The PDK used here is IHP SG13G2 with a modified .lib file: the timing, capacitance and power values were changed, while the .lef, .gds and wire RC files are unchanged. All results below are for the modified .lib, and differ from what the original PDK gives.

$ cat src/rtl/alu_ctrl_fsm_pkg.sv
// Shared definitions for the ALU control sequencer: op codes, FSM states,
// instruction field layout and branch-table helpers.
package alu_ctrl_fsm_pkg;

    localparam int unsigned INSTR_W = 9;
    localparam int unsigned FIELD_W = 3;
    localparam int unsigned OP_LSB  = 6;
    localparam int unsigned RA_LSB  = 3;
    localparam int unsigned RB_LSB  = 0;

    // Same encoding the datapath ALU decodes.
    typedef enum logic [2:0] {
        OP_ADD  = 3'd0,
        OP_XOR  = 3'd1,
        OP_AND  = 3'd2,
        OP_RSL  = 3'd3,
        OP_MOV  = 3'd4,
        OP_LD   = 3'd5,
        OP_ST   = 3'd6,
        OP_BLQZ = 3'd7
    } alu_op_e;

    typedef enum logic [2:0] {
        ST_IDLE   = 3'd0,
        ST_FETCH  = 3'd1,
        ST_DECODE = 3'd2,
        ST_EXEC   = 3'd3,
        ST_MEM    = 3'd4,
        ST_WB     = 3'd5,
        ST_HALTED = 3'd6
    } state_e;

    function automatic alu_op_e instr_op(input logic [INSTR_W-1:0] instr);
        return alu_op_e'(instr[OP_LSB +: FIELD_W]);
    endfunction

    function automatic logic [FIELD_W-1:0] instr_ra(input logic [INSTR_W-1:0] instr);
        return instr[RA_LSB +: FIELD_W];
    endfunction

    function automatic logic [FIELD_W-1:0] instr_rb(input logic [INSTR_W-1:0] instr);
        return instr[RB_LSB +: FIELD_W];
    endfunction

    function automatic int unsigned lut_default_entry(input int unsigned idx);
        return idx * 4;
    endfunction

endpackage

$ cat src/rtl/alu_ctrl_fsm_branch_lut.sv
// Combinational branch-target ROM: 3-bit index from the instruction's rb
// field selects a PC_W-wide jump target.
module alu_branch_lut
    import alu_ctrl_fsm_pkg::*;
#(
    parameter int unsigned PC_W      = 10,
    parameter int unsigned LUT_DEPTH = 8
) (
    input  logic [2:0]      idx_i,
    output logic [PC_W-1:0] target_o
);

    logic [PC_W-1:0] rom [LUT_DEPTH];

    for (genvar g = 0; g < LUT_DEPTH; g++) begin : g_rom
        assign rom[g] = PC_W'(lut_default_entry(g));
    end

    // Indices beyond a shallower table fall back to address 0.
    always_comb begin
        target_o = '0;
        if (32'(idx_i) < LUT_DEPTH) begin
            target_o = rom[idx_i];
        end
    end

endmodule

$ cat src/rtl/alu_ctrl_fsm.sv
// Multi-cycle control sequencer: fetches 9-bit instructions, decodes them and
// issues ALU, register-file and data-memory controls, then advances the PC.
module alu_ctrl_fsm
    import alu_ctrl_fsm_pkg::*;
#(
    parameter int unsigned PC_W       = 10,
    parameter logic [8:0]  HALT_INSTR = 9'h1FF,
    parameter int unsigned LUT_DEPTH  = 8
) (
    input  logic            clk,
    input  logic            reset_n,
    input  logic            start,
    output logic            done,
    output logic [PC_W-1:0] pc,
    output logic            imem_req,
    input  logic            imem_vld,
    input  logic [8:0]      imem_data,
    output logic [2:0]      rf_ra,
    output logic [2:0]      rf_rb,
    output logic [2:0]      rf_wa,
    output logic            rf_we,
    output logic            wb_sel,
    output logic [2:0]      alu_op,
    input  logic            alu_jump,
    output logic            dmem_req,
    output logic            dmem_we,
    input  logic            dmem_ack
);

    state_e          state_q, state_d;
    logic [PC_W-1:0] pc_q, pc_d;
    logic [8:0]      ir_q, ir_d;

    alu_op_e         op;
    logic [2:0]      ra;
    logic [2:0]      rb;
    logic [PC_W-1:0] pc_inc;
    logic [PC_W-1:0] br_target;

    assign op     = instr_op(ir_q);
    assign ra     = instr_ra(ir_q);
    assign rb     = instr_rb(ir_q);
    assign pc_inc = pc_q + PC_W'(1);

    alu_branch_lut #(
        .PC_W      (PC_W),
        .LUT_DEPTH (LUT_DEPTH)
    ) u_branch_lut (
        .idx_i    (rb),
        .target_o (br_target)
    );

    always_ff @(posedge clk or negedge reset_n) begin
        if (!reset_n) begin
            state_q <= ST_IDLE;
            pc_q    <= '0;
            ir_q    <= '0;
        end else begin
            state_q <= state_d;
            pc_q    <= pc_d;
            ir_q    <= ir_d;
        end
    end

    always_comb begin
        state_d = state_q;
        pc_d    = pc_q;
        ir_d    = ir_q;
        case (state_q)
            ST_IDLE, ST_HALTED: begin
                if (start) begin
                    state_d = ST_FETCH;
                    pc_d    = '0;
                end
            end
            ST_FETCH: begin
                if (imem_vld) begin
                    ir_d    = imem_data;
                    state_d = ST_DECODE;
                end
            end
            ST_DECODE: begin
                state_d = (ir_q == HALT_INSTR) ? ST_HALTED : ST_EXEC;
            end
            ST_EXEC: begin
                case (op)
                    OP_BLQZ: begin
                        pc_d    = alu_jump ? br_target : pc_inc;
                        state_d = ST_FETCH;
                    end
                    OP_LD, OP_ST: state_d = ST_MEM;
                    default:      state_d = ST_WB;
                endcase
            end
            ST_MEM: begin
                if (dmem_ack) begin
                    if (op == OP_LD) begin
                        state_d = ST_WB;
                    end else begin
                        pc_d    = pc_inc;
                        state_d = ST_FETCH;
                    end
                end
            end
            ST_WB: begin
                pc_d    = pc_inc;
                state_d = ST_FETCH;
            end
            default: state_d = ST_IDLE;
        endcase
    end

    // Outputs decode purely from state so an async reset clears them at once.
    always_comb begin
        done     = 1'b0;
        imem_req = 1'b0;
        rf_ra    = '0;
        rf_rb    = '0;
        rf_wa    = '0;
        rf_we    = 1'b0;
        wb_sel   = 1'b0;
        alu_op   = '0;
        dmem_req = 1'b0;
        dmem_we  = 1'b0;
        case (state_q)
            ST_FETCH: imem_req = 1'b1;
            ST_DECODE: begin
                rf_ra = ra;
                rf_rb = rb;
            end
            ST_EXEC: begin
                rf_ra  = ra;
                rf_rb  = rb;
                alu_op = op;
            end
            ST_MEM: begin
                rf_ra    = ra;
                rf_rb    = rb;
                alu_op   = op;
                dmem_req = 1'b1;
                dmem_we  = (op == OP_ST);
            end
            ST_WB: begin
                rf_ra  = ra;
                rf_rb  = rb;
                rf_wa  = ra;
                rf_we  = 1'b1;
                wb_sel = (op == OP_LD);
            end
            ST_HALTED: done = 1'b1;
            default: ;
        endcase
    end

    assign pc = pc_q;

endmodule

$ cat config.mk
export PLATFORM = ihp-sg13g2
export DESIGN_NAME = alu_ctrl_fsm
export DESIGN_NICKNAME = d
export VERILOG_FILES = /design/src/rtl/alu_ctrl_fsm_pkg.sv /design/src/rtl/alu_ctrl_fsm_branch_lut.sv /design/src/rtl/alu_ctrl_fsm.sv
export SDC_FILE = /design/constraint.sdc
export NUM_CORES = 1
export LEC_CHECK = 0
export ABC_CLOCK_PERIOD_IN_PS = 2029
export BUFFER_PORTS_ARGS = -buffer_cell sg13g2_buf_2
export CAP_MARGIN = 20
export CORE_MARGIN = 20
export CORE_UTILIZATION = 25
export DETAILED_ROUTE_END_ITERATION = 10
export LIB_FILES = /design/modified/sg13g2_stdcell_typ_1p20V_25C.lib
export SYNTH_ARGS = -nofsm -noshare
export SYNTH_HDL_FRONTEND = slang
export SYNTH_SLANG_ARGS = --single-unit
$ cat constraint.sdc
create_clock -name clk -period 2.03 [get_ports clk]
set_input_delay 0 -clock clk [delete_from_list [all_inputs] [get_ports clk]]
set_output_delay 0 -clock clk [all_outputs]
set_load 0.02 [all_outputs]
$ cat ihp-sg13g2_excerpts/config.mk
# Some lines of ihp-sg13g2/config.mk
# A value set with ?= is a default, which the design's own settings replace.
export DONT_USE_CELLS += \
sg13g2_lgcp_1 \
sg13g2_sighold \
sg13g2_slgcp_1 \
sg13g2_dfrbp_2
export IO_PLACER_V ?= Metal2
export IO_PLACER_H ?= Metal3
export MIN_ROUTING_LAYER    ?= Metal2
export MAX_ROUTING_LAYER    ?= Metal5
$ cat ihp-sg13g2_excerpts/tech.lef
# Some lines of ihp-sg13g2/lef/sg13g2_tech.lef
LAYER Metal1
  TYPE ROUTING ;
  DIRECTION HORIZONTAL ;
  PITCH 0.42 ;
  WIDTH 0.16 ;
END Metal1
LAYER Metal2
  TYPE ROUTING ;
  DIRECTION VERTICAL ;
  PITCH 0.48 ;
  WIDTH 0.20 ;
END Metal2
LAYER Metal3
  TYPE ROUTING ;
  DIRECTION HORIZONTAL ;
  PITCH 0.42 ;
  WIDTH 0.20 ;
END Metal3
LAYER Metal4
  TYPE ROUTING ;
  DIRECTION VERTICAL ;
  PITCH 0.48 ;
  WIDTH 0.20 ;
END Metal4
LAYER Metal5
  TYPE ROUTING ;
  DIRECTION HORIZONTAL ;
  PITCH 0.42 ;
  WIDTH 0.20 ;
END Metal5
# Some lines of ihp-sg13g2/lef/sg13g2_stdcell.lef
SITE CoreSite
  CLASS CORE ;
  SIZE 0.48 BY 3.78 ;
END CoreSite
$ cat ihp-sg13g2_excerpts/setRC.tcl
# Some lines of ihp-sg13g2/setRC.tcl
# kohm/um and pF/um, for estimates until the routed wires are extracted.
set_layer_rc -layer Metal2 -resistance 2.53519E-03 -capacitance 1.69121E-04
set_layer_rc -layer Metal3 -resistance 1.54329E-03 -capacitance 1.82832E-04
set_layer_rc -layer Metal4 -resistance 6.31424E-04 -capacitance 1.66454E-04
set_layer_rc -layer Metal5 -resistance 6.84051E-04 -capacitance 8.57431E-05
set_wire_rc -signal -resistance 2.07259E-03 -capacitance 1.73072E-04
set_wire_rc -clock -resistance 2.48603E-03 -capacitance 1.44812E-04
$ cat ihp-sg13g2_excerpts/modified/cells.lib
/* modified .lib: these are not the original PDK's values */
/* Excerpt of the modified library that the flow read. Cells: for some kinds of gate, the type with
   the most total area after synthesis of the first run. Some cells of the worst setup path after
   synthesis of the first run are included. Some of that path's arcs have their delay table, with
   only the index points near the path's slews and loads. Of an arc's conditions, only those that
   set its delay on the path are kept. The other tables are samples, cut to their first index
   points. Other cells, attributes and tables are omitted. */
/* /design/modified/sg13g2_stdcell_typ_1p20V_25C.lib (modified) */
library (sg13g2_stdcell_typ_1p20V_25C) {
  delay_model : table_lookup;
  capacitive_load_unit (1,pf);
  leakage_power_unit : "1pW";
  time_unit : "1ns";
  voltage_unit : "1V";
  nom_voltage : 1.2;
  power_lut_template (POWER_7x7ds1) {
    variable_1 : input_transition_time;
    variable_2 : total_output_net_capacitance;
  }
  lu_table_template (TIMING_DELAY_7x7ds1) {
    variable_1 : input_net_transition;
    variable_2 : total_output_net_capacitance;
  }
  power_lut_template (passive_POWER_7x1ds1) {
    variable_1 : input_transition_time;
  }
  cell (sg13g2_a21o_1) {
    area : 12.7008;
    cell_leakage_power : 90.2287;
    pin (X) {
      direction : "output";
      function : "((A1*A2)+B1)";
      timing () {
        related_pin : "A1";
        timing_sense : positive_unate;
        timing_type : combinational;
        cell_rise (TIMING_DELAY_7x7ds1) {
          index_1 ("0.0186, 0.0966, 0.174");
          index_2 ("0.001, 0.0234");
          values ( \
            "0.111461, 0.209015", \
            "0.160967, 0.258693", \
            "0.196052, 0.295328" \
          );
        }
      }
    }
    pin (A1) {
      direction : "input";
      capacitance : 0.00198383;
    }
    pin (A2) {
      direction : "input";
      capacitance : 0.00204936;
    }
    pin (B1) {
      direction : "input";
      capacitance : 0.00192109;
    }
  }
  cell (sg13g2_and2_1) {
    area : 9.072;
    cell_leakage_power : 79.8138;
    pin (X) {
      direction : "output";
      function : "(A*B)";
      timing () {
        related_pin : "B";
        timing_sense : positive_unate;
        timing_type : combinational;
        cell_rise (TIMING_DELAY_7x7ds1) {
          index_1 ("0.0966, 0.174, 0.3294");
          index_2 ("0.001, 0.0234");
          values ( \
            "0.169976, 0.286261", \
            "0.205176, 0.323462", \
            "0.255951, 0.378452" \
          );
        }
      }
      internal_power () {
        related_pin : "B";
        rise_power (POWER_7x7ds1) {
          index_1 ("0.0186, 0.0966");
          index_2 ("0.001, 0.0234, 0.039");
          values ( \
            "0.00739004, 0.00777066, 0.00777288", \
            "0.00715689, 0.00749761, 0.00758872" \
          );
        }
      }
    }
    pin (A) {
      direction : "input";
      capacitance : 0.00195777;
    }
    pin (B) {
      direction : "input";
      capacitance : 0.00195281;
    }
  }
  cell (sg13g2_buf_1) {
    area : 7.2576;
    pin (X) {
      direction : "output";
      function : "A";
      timing () {
        related_pin : "A";
        timing_sense : positive_unate;
        timing_type : combinational;
        cell_rise (TIMING_DELAY_7x7ds1) {
          index_1 ("0.0186, 0.0966");
          index_2 ("0.0234, 0.039, 0.0648");
          values ( \
            "0.140684, 0.193847, 0.281599", \
            "0.182058, 0.235307, 0.322922" \
          );
        }
      }
    }
    pin (A) {
      direction : "input";
      capacitance : 0.00192388;
    }
  }
  cell (sg13g2_buf_8) {
    area : 23.5872;
    cell_leakage_power : 380.98;
    pin (X) {
      direction : "output";
      function : "A";
    }
    pin (A) {
      direction : "input";
      capacitance : 0.00728091;
    }
  }
  cell (sg13g2_dfrbpq_1) {
    area : 48.9888;
    cell_leakage_power : 219.522;
    pin (Q) {
      direction : "output";
      function : "IQ";
      timing () {
        related_pin : "CLK";
        timing_sense : non_unate;
        timing_type : rising_edge;
        cell_rise (TIMING_DELAY_7x7ds1) {
          index_1 ("0.0186, 0.0966");
          index_2 ("0.001, 0.0234, 0.039");
          values ( \
            "0.239157, 0.338981, 0.405254", \
            "0.296641, 0.397344, 0.463795" \
          );
        }
      }
    }
    pin (CLK) {
      direction : "input";
      capacitance : 0.00232653;
      internal_power () {
        rise_power (passive_POWER_7x1ds1) {
          index_1 ("0.0186, 0.0966, 0.174");
          values ( \
            "0.013698, 0.013219, 0.0132518" \
          );
        }
      }
    }
    pin (D) {
      direction : "input";
      capacitance : 0.00119248;
    }
    pin (RESET_B) {
      direction : "input";
      capacitance : 0.00427279;
    }
    ff (IQ,IQN) {
      clear : "RESET_B'";
      clocked_on : "CLK";
      next_state : "D";
    }
  }
  cell (sg13g2_inv_1) {
    area : 5.4432;
    cell_leakage_power : 34.0217;
    pin (Y) {
      direction : "output";
      function : "!(A)";
      timing () {
        related_pin : "A";
        timing_sense : negative_unate;
        timing_type : combinational;
        cell_rise (TIMING_DELAY_7x7ds1) {
          index_1 ("0.0186, 0.0966");
          index_2 ("0.001, 0.0234");
          values ( \
            "0.0265285, 0.109517", \
            "0.0513851, 0.164319" \
          );
        }
      }
    }
    pin (A) {
      direction : "input";
      capacitance : 0.00249468;
    }
  }
  cell (sg13g2_mux2_1) {
    area : 18.144;
    cell_leakage_power : 145.34;
    pin (X) {
      direction : "output";
      function : "(!S*A0)+(S*A1)";
      timing () {
        related_pin : "S";
        timing_sense : negative_unate;
        timing_type : combinational;
        when : "(A0 * !A1)";
        cell_fall (TIMING_DELAY_7x7ds1) {
          index_1 ("0.174, 0.3294");
          index_2 ("0.001, 0.0234");
          values ( \
            "0.21066, 0.282477", \
            "0.243922, 0.315842" \
          );
        }
      }
      internal_power () {
        related_pin : "S";
        rise_power (POWER_7x7ds1) {
          index_1 ("0.0186, 0.0966, 0.174");
          index_2 ("0.001, 0.0234, 0.039");
          values ( \
            "0.0105291, 0.0109705, 0.0110024", \
            "0.0104231, 0.0108422, 0.01091", \
            "0.0103869, 0.0107239, 0.0107953" \
          );
        }
      }
    }
    pin (A0) {
      direction : "input";
      capacitance : 0.00208541;
    }
    pin (A1) {
      direction : "input";
      capacitance : 0.00216346;
    }
    pin (S) {
      direction : "input";
      capacitance : 0.00378773;
    }
  }
  cell (sg13g2_nand2_1) {
    area : 7.2576;
    cell_leakage_power : 39.8103;
    pin (Y) {
      direction : "output";
      function : "!(A*B)";
      timing () {
        related_pin : "A";
        timing_sense : negative_unate;
        timing_type : combinational;
        cell_rise (TIMING_DELAY_7x7ds1) {
          index_1 ("0.0186, 0.0966");
          index_2 ("0.001, 0.0234");
          values ( \
            "0.0261257, 0.0998893", \
            "0.0502614, 0.14894" \
          );
        }
      }
    }
    pin (A) {
      direction : "input";
      capacitance : 0.00245304;
    }
    pin (B) {
      direction : "input";
      capacitance : 0.0025314;
    }
  }
  cell (sg13g2_nor2_1) {
    area : 7.2576;
    cell_leakage_power : 45.6079;
    pin (Y) {
      direction : "output";
      function : "!(A+B)";
    }
    pin (A) {
      direction : "input";
      capacitance : 0.00273661;
    }
    pin (B) {
      direction : "input";
      capacitance : 0.00262715;
    }
  }
  cell (sg13g2_nor2b_1) {
    area : 9.072;
    pin (Y) {
      direction : "output";
      function : "!(A+!B_N)";
      timing () {
        related_pin : "B_N";
        timing_sense : positive_unate;
        timing_type : combinational;
        cell_rise (TIMING_DELAY_7x7ds1) {
          index_1 ("0.0186, 0.0966, 0.174");
          index_2 ("0.001, 0.0234, 0.039");
          values ( \
            "0.0726095, 0.205231, 0.295924", \
            "0.106483, 0.239355, 0.330327", \
            "0.128259, 0.261313, 0.352252" \
          );
        }
      }
    }
    pin (A) {
      direction : "input";
      capacitance : 0.00263113;
    }
    pin (B_N) {
      direction : "input";
      capacitance : 0.00203934;
    }
  }
  cell (sg13g2_o21ai_1) {
    area : 9.072;
    cell_leakage_power : 100.046;
    pin (Y) {
      direction : "output";
      function : "!((A1+A2)*B1)";
      timing () {
        related_pin : "A1";
        timing_sense : negative_unate;
        timing_type : combinational;
        cell_rise (TIMING_DELAY_7x7ds1) {
          index_1 ("0.0186, 0.0966");
          index_2 ("0.001, 0.0234, 0.039");
          values ( \
            "0.0661731, 0.221391, 0.327674", \
            "0.0943948, 0.253472, 0.360035" \
          );
        }
      }
    }
    pin (A1) {
      direction : "input";
      capacitance : 0.00296696;
    }
    pin (A2) {
      direction : "input";
      capacitance : 0.00293973;
    }
    pin (B1) {
      direction : "input";
      capacitance : 0.00282447;
    }
  }
  cell (sg13g2_or3_1) {
    area : 12.7008;
    cell_leakage_power : 67.0577;
    pin (X) {
      direction : "output";
      function : "(A+B+C)";
      timing () {
        related_pin : "A";
        timing_sense : positive_unate;
        timing_type : combinational;
        cell_rise (TIMING_DELAY_7x7ds1) {
          index_1 ("0.0186, 0.0966, 0.174");
          index_2 ("0.001, 0.0234");
          values ( \
            "0.0639108, 0.130875", \
            "0.104388, 0.171742", \
            "0.131907, 0.200342" \
          );
        }
      }
    }
    pin (A) {
      direction : "input";
      capacitance : 0.00207538;
    }
    pin (B) {
      direction : "input";
      capacitance : 0.0020221;
    }
    pin (C) {
      direction : "input";
      capacitance : 0.00192246;
    }
  }
  cell (sg13g2_xor2_1) {
    area : 14.5152;
    cell_leakage_power : 97.953;
    pin (X) {
      direction : "output";
      function : "(A^B)";
      timing () {
        related_pin : "A";
        timing_sense : non_unate;
        timing_type : combinational;
        cell_rise (TIMING_DELAY_7x7ds1) {
          index_1 ("0.0186, 0.0966, 0.174");
          index_2 ("0.001, 0.0234, 0.039");
          values ( \
            "0.0922001, 0.299347, 0.441222", \
            "0.137123, 0.351314, 0.49365", \
            "0.164614, 0.395059, 0.538587" \
          );
        }
      }
    }
    pin (A) {
      direction : "input";
      capacitance : 0.00436641;
    }
    pin (B) {
      direction : "input";
      capacitance : 0.00390306;
    }
  }
}
(results with the modified .lib)
### Cells and area after synthesis of the first run, for the excerpt's cell types

Instances and area:

| cell | count | total area (µm²) |
|---|---|---|
| dfrbpq_1 | 22 | 1077.8 |
| mux2_1 | 11 | 199.6 |
| and2_1 | 19 | 172.4 |
| a21o_1 | 10 | 127.0 |
| nand2_1 | 15 | 108.9 |
| inv_1 | 14 | 76.2 |
| nor2_1 | 9 | 65.3 |
| nor2b_1 | 7 | 63.5 |
| o21ai_1 | 7 | 63.5 |
| buf_8 | 2 | 47.2 |
| buf_1 | 5 | 36.3 |
| xor2_1 | 2 | 29.0 |
| or3_1 | 1 | 12.7 |
| other types (12) | 35 | 364.5 |
| all cells | 159 | 2443.8 |

### Cell delays on the worst setup path before layout of the first run

No wires, ideal clock.

| launch | value |
|---|---|
| path type | register to register |
| launch clock arrival | 0.0000 ns |

Arcs:

| cell | timing arc | edges | slew at the input (ns) | load capacitance (pF) | arc delay (ns) | output arrival (ns) |
|---|---|---|---|---|---|---|
| dfrbpq_1 | CLK to Q | rise to rise | 0.0000 | 0.0118 | 0.2733 | 0.2733 |
| buf_1 | A to X | rise to rise | 0.0894 | 0.0272 | 0.1911 | 0.4644 |
| nor2b_1 | B_N to Y | rise to rise | 0.1454 | 0.0041 | 0.1384 | 0.6028 |
| nor2b_1 | B_N to Y | rise to rise | 0.0550 | 0.0247 | 0.2285 | 0.8313 |
| and2_1 | B to X | rise to rise | 0.2212 | 0.0020 | 0.2257 | 1.0569 |
| buf_1 | A to X | rise to rise | 0.0464 | 0.0364 | 0.1997 | 1.2566 |
| mux2_1 | S to X | rise to fall | 0.1904 | 0.0012 | 0.2148 | 1.4714 |

| at the end point | value |
|---|---|
| arrival | 1.4714 ns |
| required time | 1.8417 ns |
| slack | 0.3703 ns |

(results with the modified .lib)
==> impl_metrics.csv, run 1 <==
group,metric,value,unit
routing,postRouteWirelength,5244,um
setup_path,critical_path.max_fanout,8,
final_layout,multiInputGateArea,1188,um^2
logic_synthesis,post_synth_instance_area,2444,um^2
logic_synthesis,sequential_element_share_of_the_synthesized_area,44.10,%
logic_synthesis,compound_cell_area_share_of_the_yosys_netlist,14.17,%
final_layout,num_antenna_cells,0,
logic_synthesis,yosysTopAreaCellShare,44.10,%
die,placementRows,25,
sta,setup_violations,0,
clock_network,cts_sinks,22,
grt,grt_max_degree,9,
placement,placed_instance_area,2796,um^2
setup_path,critPathLaunchType,"register",
routing,drcViolationCount,0,
logic_synthesis,synth_most_common_cell,"dfrbpq_1",
clock_network,worstSkewPairLatency,230,ps
setup_path,timing.setup.critical_path_class,"register to register",
sta,report.final.slew_viol_count,0,
sta,setup-tns-final,0,ps
grt,initial_antenna_violation_count,0,
hold_path,worstHoldPathType,"input pin to register",
logic_synthesis,synth_cell_types,25,
logic_synthesis,post_synth_main_area_contributors,"dfrbpq_1 44%, mux2_1 8.2%, and2_1 7.1%",
clock_network,clk_pin_slew_worst_paths,50,ps
logic_synthesis,synthDominantAreaCellType,"dfrbpq_1",
grt,grt.overflow.total,0,
logic_synthesis,ys.flop_type,"dfrbpq_1",
logic_synthesis,synth.yosys.warnings,1,
placement,detailedPlacementHpwl,4009,um
clock_network,cts_tree,"done",
sta,worst_slew_pin_tran,275.0,ps
die,tap_cells,0,
routing,detail_route.vias_per_cell,5.578,
status,result_of_the_run,"finished, final reports clean",
final_layout,finish.net_count,233,
die,core_area,9299,um^2
grt,gr_usage_total,3.779,%
final_layout,area_growth,23.83,%
final_layout,drive_gt1_share,21.56,%
clock_network,cts-root-buf,"buf_4",
sta,finClkSkew,5.190,ps
setup_path,critical_path.endpoint_type,"register",
die,start_util,26.28,%
pwr,p_leak,0.2736,uW
pwr,pwr_density_cell,624.7,nW/um^2
logic_synthesis,ys_ff_latch,22,
placement,finalWeightedCongestion,0.5573,
grt,via_count_of_the_first_global_routing_pass,1312,
final_layout,seqCellArea,1078,um^2
logic_synthesis,synthesis.instances,159,
sta,finalHoldViolations,0,
logic_synthesis,syn_nets,174,
sta,worst_slew_margin_rel,89.03,%
clock_network,htree_levels,2,
logic_synthesis,largest_family_of_logic_cells_by_synthesized_area,"simple AND/OR/NAND/NOR gates",
grt,grt_first_pass_wirelength,8208,um
clock_network,cts_inserted_buffers,5,
clock_network,cts_resized,0,
die,chipHeight,138.9,um
die,die_area,19290,um^2
placement,io_buf_count,42,
final_layout,fin_area,3026,um^2
routing,wire_per_inst,24.06,um
clock_network,cts.path.max_buffers,2,
logic_synthesis,simple_logic_cell_fraction_of_the_synthesized_area,24.50,%
sta,fmax,557.6,MHz
final_layout,layout.filler_cells,621,
logic_synthesis,synth_area_per_cell,15.37,um^2
die,io_pins,43,
pwr,vdd_drop_max,16510,uV
die,die-width,138.9,um
sta,grt_setup_unrepaired,"false",
routing,drt_pass1_iterations,4,
setup_path,cp_data_required_time,2080,ps
setup_path,reg2reg_setup_slack,240,ps
logic_synthesis,synth_xor_area_share,1.782,%
logic_synthesis,synth.mux.area_fraction,8.167,%
logic_synthesis,post_synth_most_frequent_cells,"22 x dfrbpq_1, 19 x and2_1, 15 x nand2_1, 14 x inv_1, 11 x mux2_1",
sta,number_of_max_fanout_violations_in_the_final_report,0,
sta,final.period_utilization,88.34,%
setup_path,wp_data_arrival,1840,ps
routing,initialDrtViolationCount,41,
run,max_cap_viol_count,0,
routing,postRouteAntennaNets,0,
sta,period_needed,1793,ps
routing,detailroute.via_count,1216,
-- worst paths after layout --
check | start | end | depth (start not counted)
worst max-delay path | state_q[1] | pc[6] | 5
worst min-delay path | imem_vld | state_q[0] | 3
worst max register to register | state_q[1] | pc[6] | 5
worst min register to register | ir_q[3] | ir_q[3] | 1
max in group asynchronous | reset_n | pc[8] | 2
min in group asynchronous | reset_n | ir_q[6] | 1
-- placed cells by master (no fill, tap or decap), types with 4 or more instances in the layout --
master / Yosys / final
nor2_1: 9 / 9
a22oi_1: 5 / 5
buf_4: 0 / 5
mux2_1: 11 / 11
nor2b_1: 7 / 7
o21ai_1: 7 / 7
buf_1: 5 / 10
nand2b_1: 4 / 4
and2_1: 19 / 19
nand3_1: 5 / 5
a21o_1: 10 / 10
dfrbpq_1: 22 / 22
dlygate4sd3_1: 0 / 9
inv_1: 14 / 16
a21oi_1: 8 / 8
nand2_1: 15 / 15
buf_2: 2 / 42
-- critical path: stages (launching register included) --
cell,delay [ps]
dfrbpq_1,390
xor2_1,280
nand2_1,90
a221oi_1,260
and2_1,370
a21o_1,220
-- per-stage QoR --
stage	power [uW]	utilization (%)	setup slack [ps]	cells	hold slack (ps)
floorplan	1516	-	370.3	159	148.4
global placement	1704	30.07	311.8	202	237.9
detailed placement	1714	30.07	265.3	202	238.1
CTS	1906	32.55	237.0	218	34.80
global route	1995	32.55	88.83	218	43.04
finish	1890	32.55	236.8	218	48.30
-- layer usage --
layer	routed length (um)	share of wire [%]	global-route usage, %	vias up
Metal1	-	-	-	668
Metal2	2575	49	8.586	542
Metal3	2642	50	6.725	6
Metal4	26	0.50	0	0
Metal5	0	0	0	-
-- kinds of logic after synthesis --
logic type	after synthesis
multiplexers	11
XOR/XNOR	3
AND/OR/NAND/NOR	68
buffers and inverters	23
flip-flops	22
AO/OA/AOI/OAI	32
-- cell type report --
type                            count  area share (%)
Multi-Input combinational cell    114           39.27
Clock inverter                      2          0.3597
Sequential cell                    22           35.61
Inverter                           14           2.518
Clock buffer                        5           2.398
Timing Repair Buffer               61           19.84
-- registers in the layout, indices dropped and copies added (netlist names) --
signal	cells
state_q	3
pc	10
ir_q	9
-- power by group --
part / internal (uW) / total [uW] / switching, uW
Combinational: 327 / 635 / 307
Sequential: 972 / 1080 / 103
Clock: 91.0 / 180 / 89.0
Total: 1390 / 1890 / 500
-- timing repair --
action / in CTS / in global routing
hold buffers: 9 / 0
endpoints found under the hold margin: 9 / 0
setup buffers: 0 / 0
Note: power is estimated with default switching activity, not from simulation.
==> inputs of run 2 (changes only) <==
Settings changed: SYNTH_HIERARCHICAL set to 1.
(results with the modified .lib)
==> run 2 against run 1 <==
Compared with the run above: global-route usage up 0.070 points; maximum frequency down 1.2%; power up 9.9%; wire length up 2.6%; core utilization up 0.24 points; synthesized cell count up 5.7%; final area up 2.2%; clock power down 2%; critical endpoint is now pc[8].
==> impl_metrics.csv, run 2 <==
group,metric,value,unit
status,result_of_the_run,"finished, final reports clean",
setup_path,critical_path.max_fanout,8,
die,die_area,19600,um^2
pwr,vdd_drop_max,6921,uV
logic_synthesis,synth_most_common_cell,"dfrbpq_1",
grt,grt_first_pass_wirelength,8366,um
clock_network,cts_sinks,22,
die,tap_cells,0,
sta,setup_violations,0,
placement,detailedPlacementHpwl,4224,um
logic_synthesis,ys.flop_type,"dfrbpq_1",
sta,report.final.slew_viol_count,0,
grt,grt.overflow.total,0,
die,die-width,140.0,um
die,core_area,9435,um^2
die,start_util,26.50,%
sta,setup_ws,215.4,ps
logic_synthesis,post_synth_main_area_contributors,"dfrbpq_1 43%, mux2_1 7.3%, o21ai_1 7.3%",
setup_path,timing.setup.critical_path_class,"register to register",
routing,postRouteWirelength,5382,um
hold_path,worstHoldPathType,"input pin to register",
routing,postRouteAntennaNets,0,
pwr,pwr_density_cell,671.5,nW/um^2
final_layout,num_antenna_cells,0,
clock_network,cts.path.max_buffers,2,
hold_path,min_delay_worst_endpoint,"state_q[1]",
logic_synthesis,post_synth_most_frequent_cells,"22 x dfrbpq_1, 20 x o21ai_1, 17 x nor2_1, 14 x and2_1, 12 x buf_1",
logic_synthesis,post_synth_instance_area,2500,um^2
sta,period_needed,1815,ps
routing,initialDrtViolationCount,55,
hold_path,min_path_cells,3,
final_layout,drive_gt1_share,22.03,%
sta,worst_slew_margin_rel,84.40,%
final_layout,flip_flop_count_of_the_largest_register_after_layout,10,
final_layout,finish.net_count,242,
placement,placement.setup.worst_slack,265.9,ps
clock_network,cts_inserted_buffers,5,
clock_network,htree_levels,2,
routing,detailroute.via_count,1277,
grt,gr_usage_total,3.849,%
logic_synthesis,ys_ff_latch,22,
sta,setup-tns-final,0,ps
run,max_cap_viol_count,0,
setup_path,worst_r2r_path_depth,7,
setup_path,reg2reg_setup_slack,220,ps
final_layout,most-common-layout-cells,"42 x buf_2, 22 x dfrbpq_1, 20 x o21ai_1",
die,io_pins,43,
sta,finClkSkew,8.389,ps
sta,final.period_utilization,89.39,%
routing,wire_per_inst,23.71,um
routing,metal3_routed_length,2763,um
sta,finalHoldViolations,0,
placement,finalWeightedCongestion,0.5650,
placement,io_buf_count,42,
clock_network,worstSkewPairLatency,240,ps
setup_path,rr_startpoint,"state_q[1]",
grt,initial_antenna_violation_count,0,
sta,grt_setup_unrepaired,"false",
routing,drt_pass1_iterations,4,
hold_path,hold_path.startpoint,"start",
logic_synthesis,synthDominantAreaCellType,"dfrbpq_1",
setup_path,critPathLaunchType,"register",
logic_synthesis,sequential_element_share_of_the_synthesized_area,43.11,%
grt,grt_max_degree,9,
logic_synthesis,synth_cell_types,29,
setup_path,cp_data_required_time,2070,ps
clock_network,cts_tree,"done",
setup_path,worst_r2r_endpoint,"pc[8]",
sta,number_of_max_fanout_violations_in_the_final_report,0,
clock_network,cts-root-buf,"buf_4",
setup_path,critical_path.endpoint_type,"register",
final_layout,final_cells,227,
routing,detailroute.wirelength.metal4,70,um
setup_path,wp_data_arrival,1850,ps
sta,fmax,551.1,MHz
clock_network,postCtsSetupRepairBufs,0,
logic_synthesis,synth.yosys.warnings,4,
logic_synthesis,yosysTopAreaCellShare,43.11,%
pwr,p_leak,0.2757,uW
routing,detail_route.vias_per_cell,5.626,
clock_network,clk_pin_slew_worst_paths,50,ps
grt,via_count_of_the_first_global_routing_pass,1323,
final_layout,final_common_cell,"buf_2",
die,chipHeight,140.0,um
routing,metal2Wirelength,2548,um
logic_synthesis,synth_area_per_cell,14.88,um^2
die,placementRows,25,
sta,worst_slew_pin_tran,391.2,ps
routing,drcViolationCount,0,
logic_synthesis,synthesis.instances,168,
placement,post-place-cells,211,
final_layout,area_growth,23.73,%
==> run 2: critical path: stages (launching register included) <==
cell	delay, ps
dfrbpq_1	340
nor2b_1	220
nand4_1	180
and3_1	200
or4_1	280
buf_1	190
nor2b_1	110
nor3_2	90
==> run 2: per-stage QoR <==
| stage | util (%) | instance area, um^2 | power [uW] | hold slack (ps) |
|---|---|---|---|---|
| after floorplan | - | 2544 | 1674 | 148.4 |
| after global placement | 30.35 | 2863 | 1900 | 238.2 |
| after detailed placement | 30.35 | 2863 | 1909 | 240.0 |
| after CTS | 32.62 | 3077 | 2098 | 0.9962 |
| after global routing | 32.79 | 3094 | 2209 | 94.73 |
| final | 32.79 | 3094 | 2077 | 87.43 |
==> run 2: how the worst max path moves through the flow <==
stage	start	to	slack, ps	depth (start not counted)
finish	state_q[1]	pc[8]	220	7
global route	state_q[1]	pc[8]	50	7
CTS	state_q[1]	pc[8]	230	7
detailed placement	state_q[1]	pc[8]	270	7
global placement	state_q[1]	pc[8]	290	7
floorplan	state_q[2]	pc[8]	520	8
==> run 2: cells by family after synthesis <==
family | synth area share (%)
other | 0.2903
AND/OR/NAND/NOR | 24.68
AO/OA/AOI/OAI | 16.39
flip-flops | 43.11
buffers and inverters | 7.113
multiplexers | 7.258
XOR/XNOR | 1.161
==> run 2: final cells by class <==
type	instances	area (um^2)
clock buffer	5	72.58
clock inverter	2	10.89
fill	647	6341
tie	7	50.80
inverter	8	43.55
sequential	22	1078
timing repair buffer	61	600.6
multi-input combinational	122	1237
==> run 2: per-layer routing <==
metal   part of all wire [%]  GRT usage, %  vias up
Metal4                   1.3             0        0
Metal2                    47         8.451      554
Metal5                     0             0        -
Metal3                    51         7.073       18
Metal1                     -             -      705
==> run 2: where the power goes <==
group | switching [uW] | internal [uW] | total (uW)
registers | 109 | 1010 | 1120
clock network | 84.8 | 90.8 | 176
logic | 409 | 373 | 782
==> run 2: what timing repair did <==
item | in CTS | in global routing
hold buffers | 8 | 1
endpoints found under the hold margin | 8 | 1
resized for setup | 0 | 0
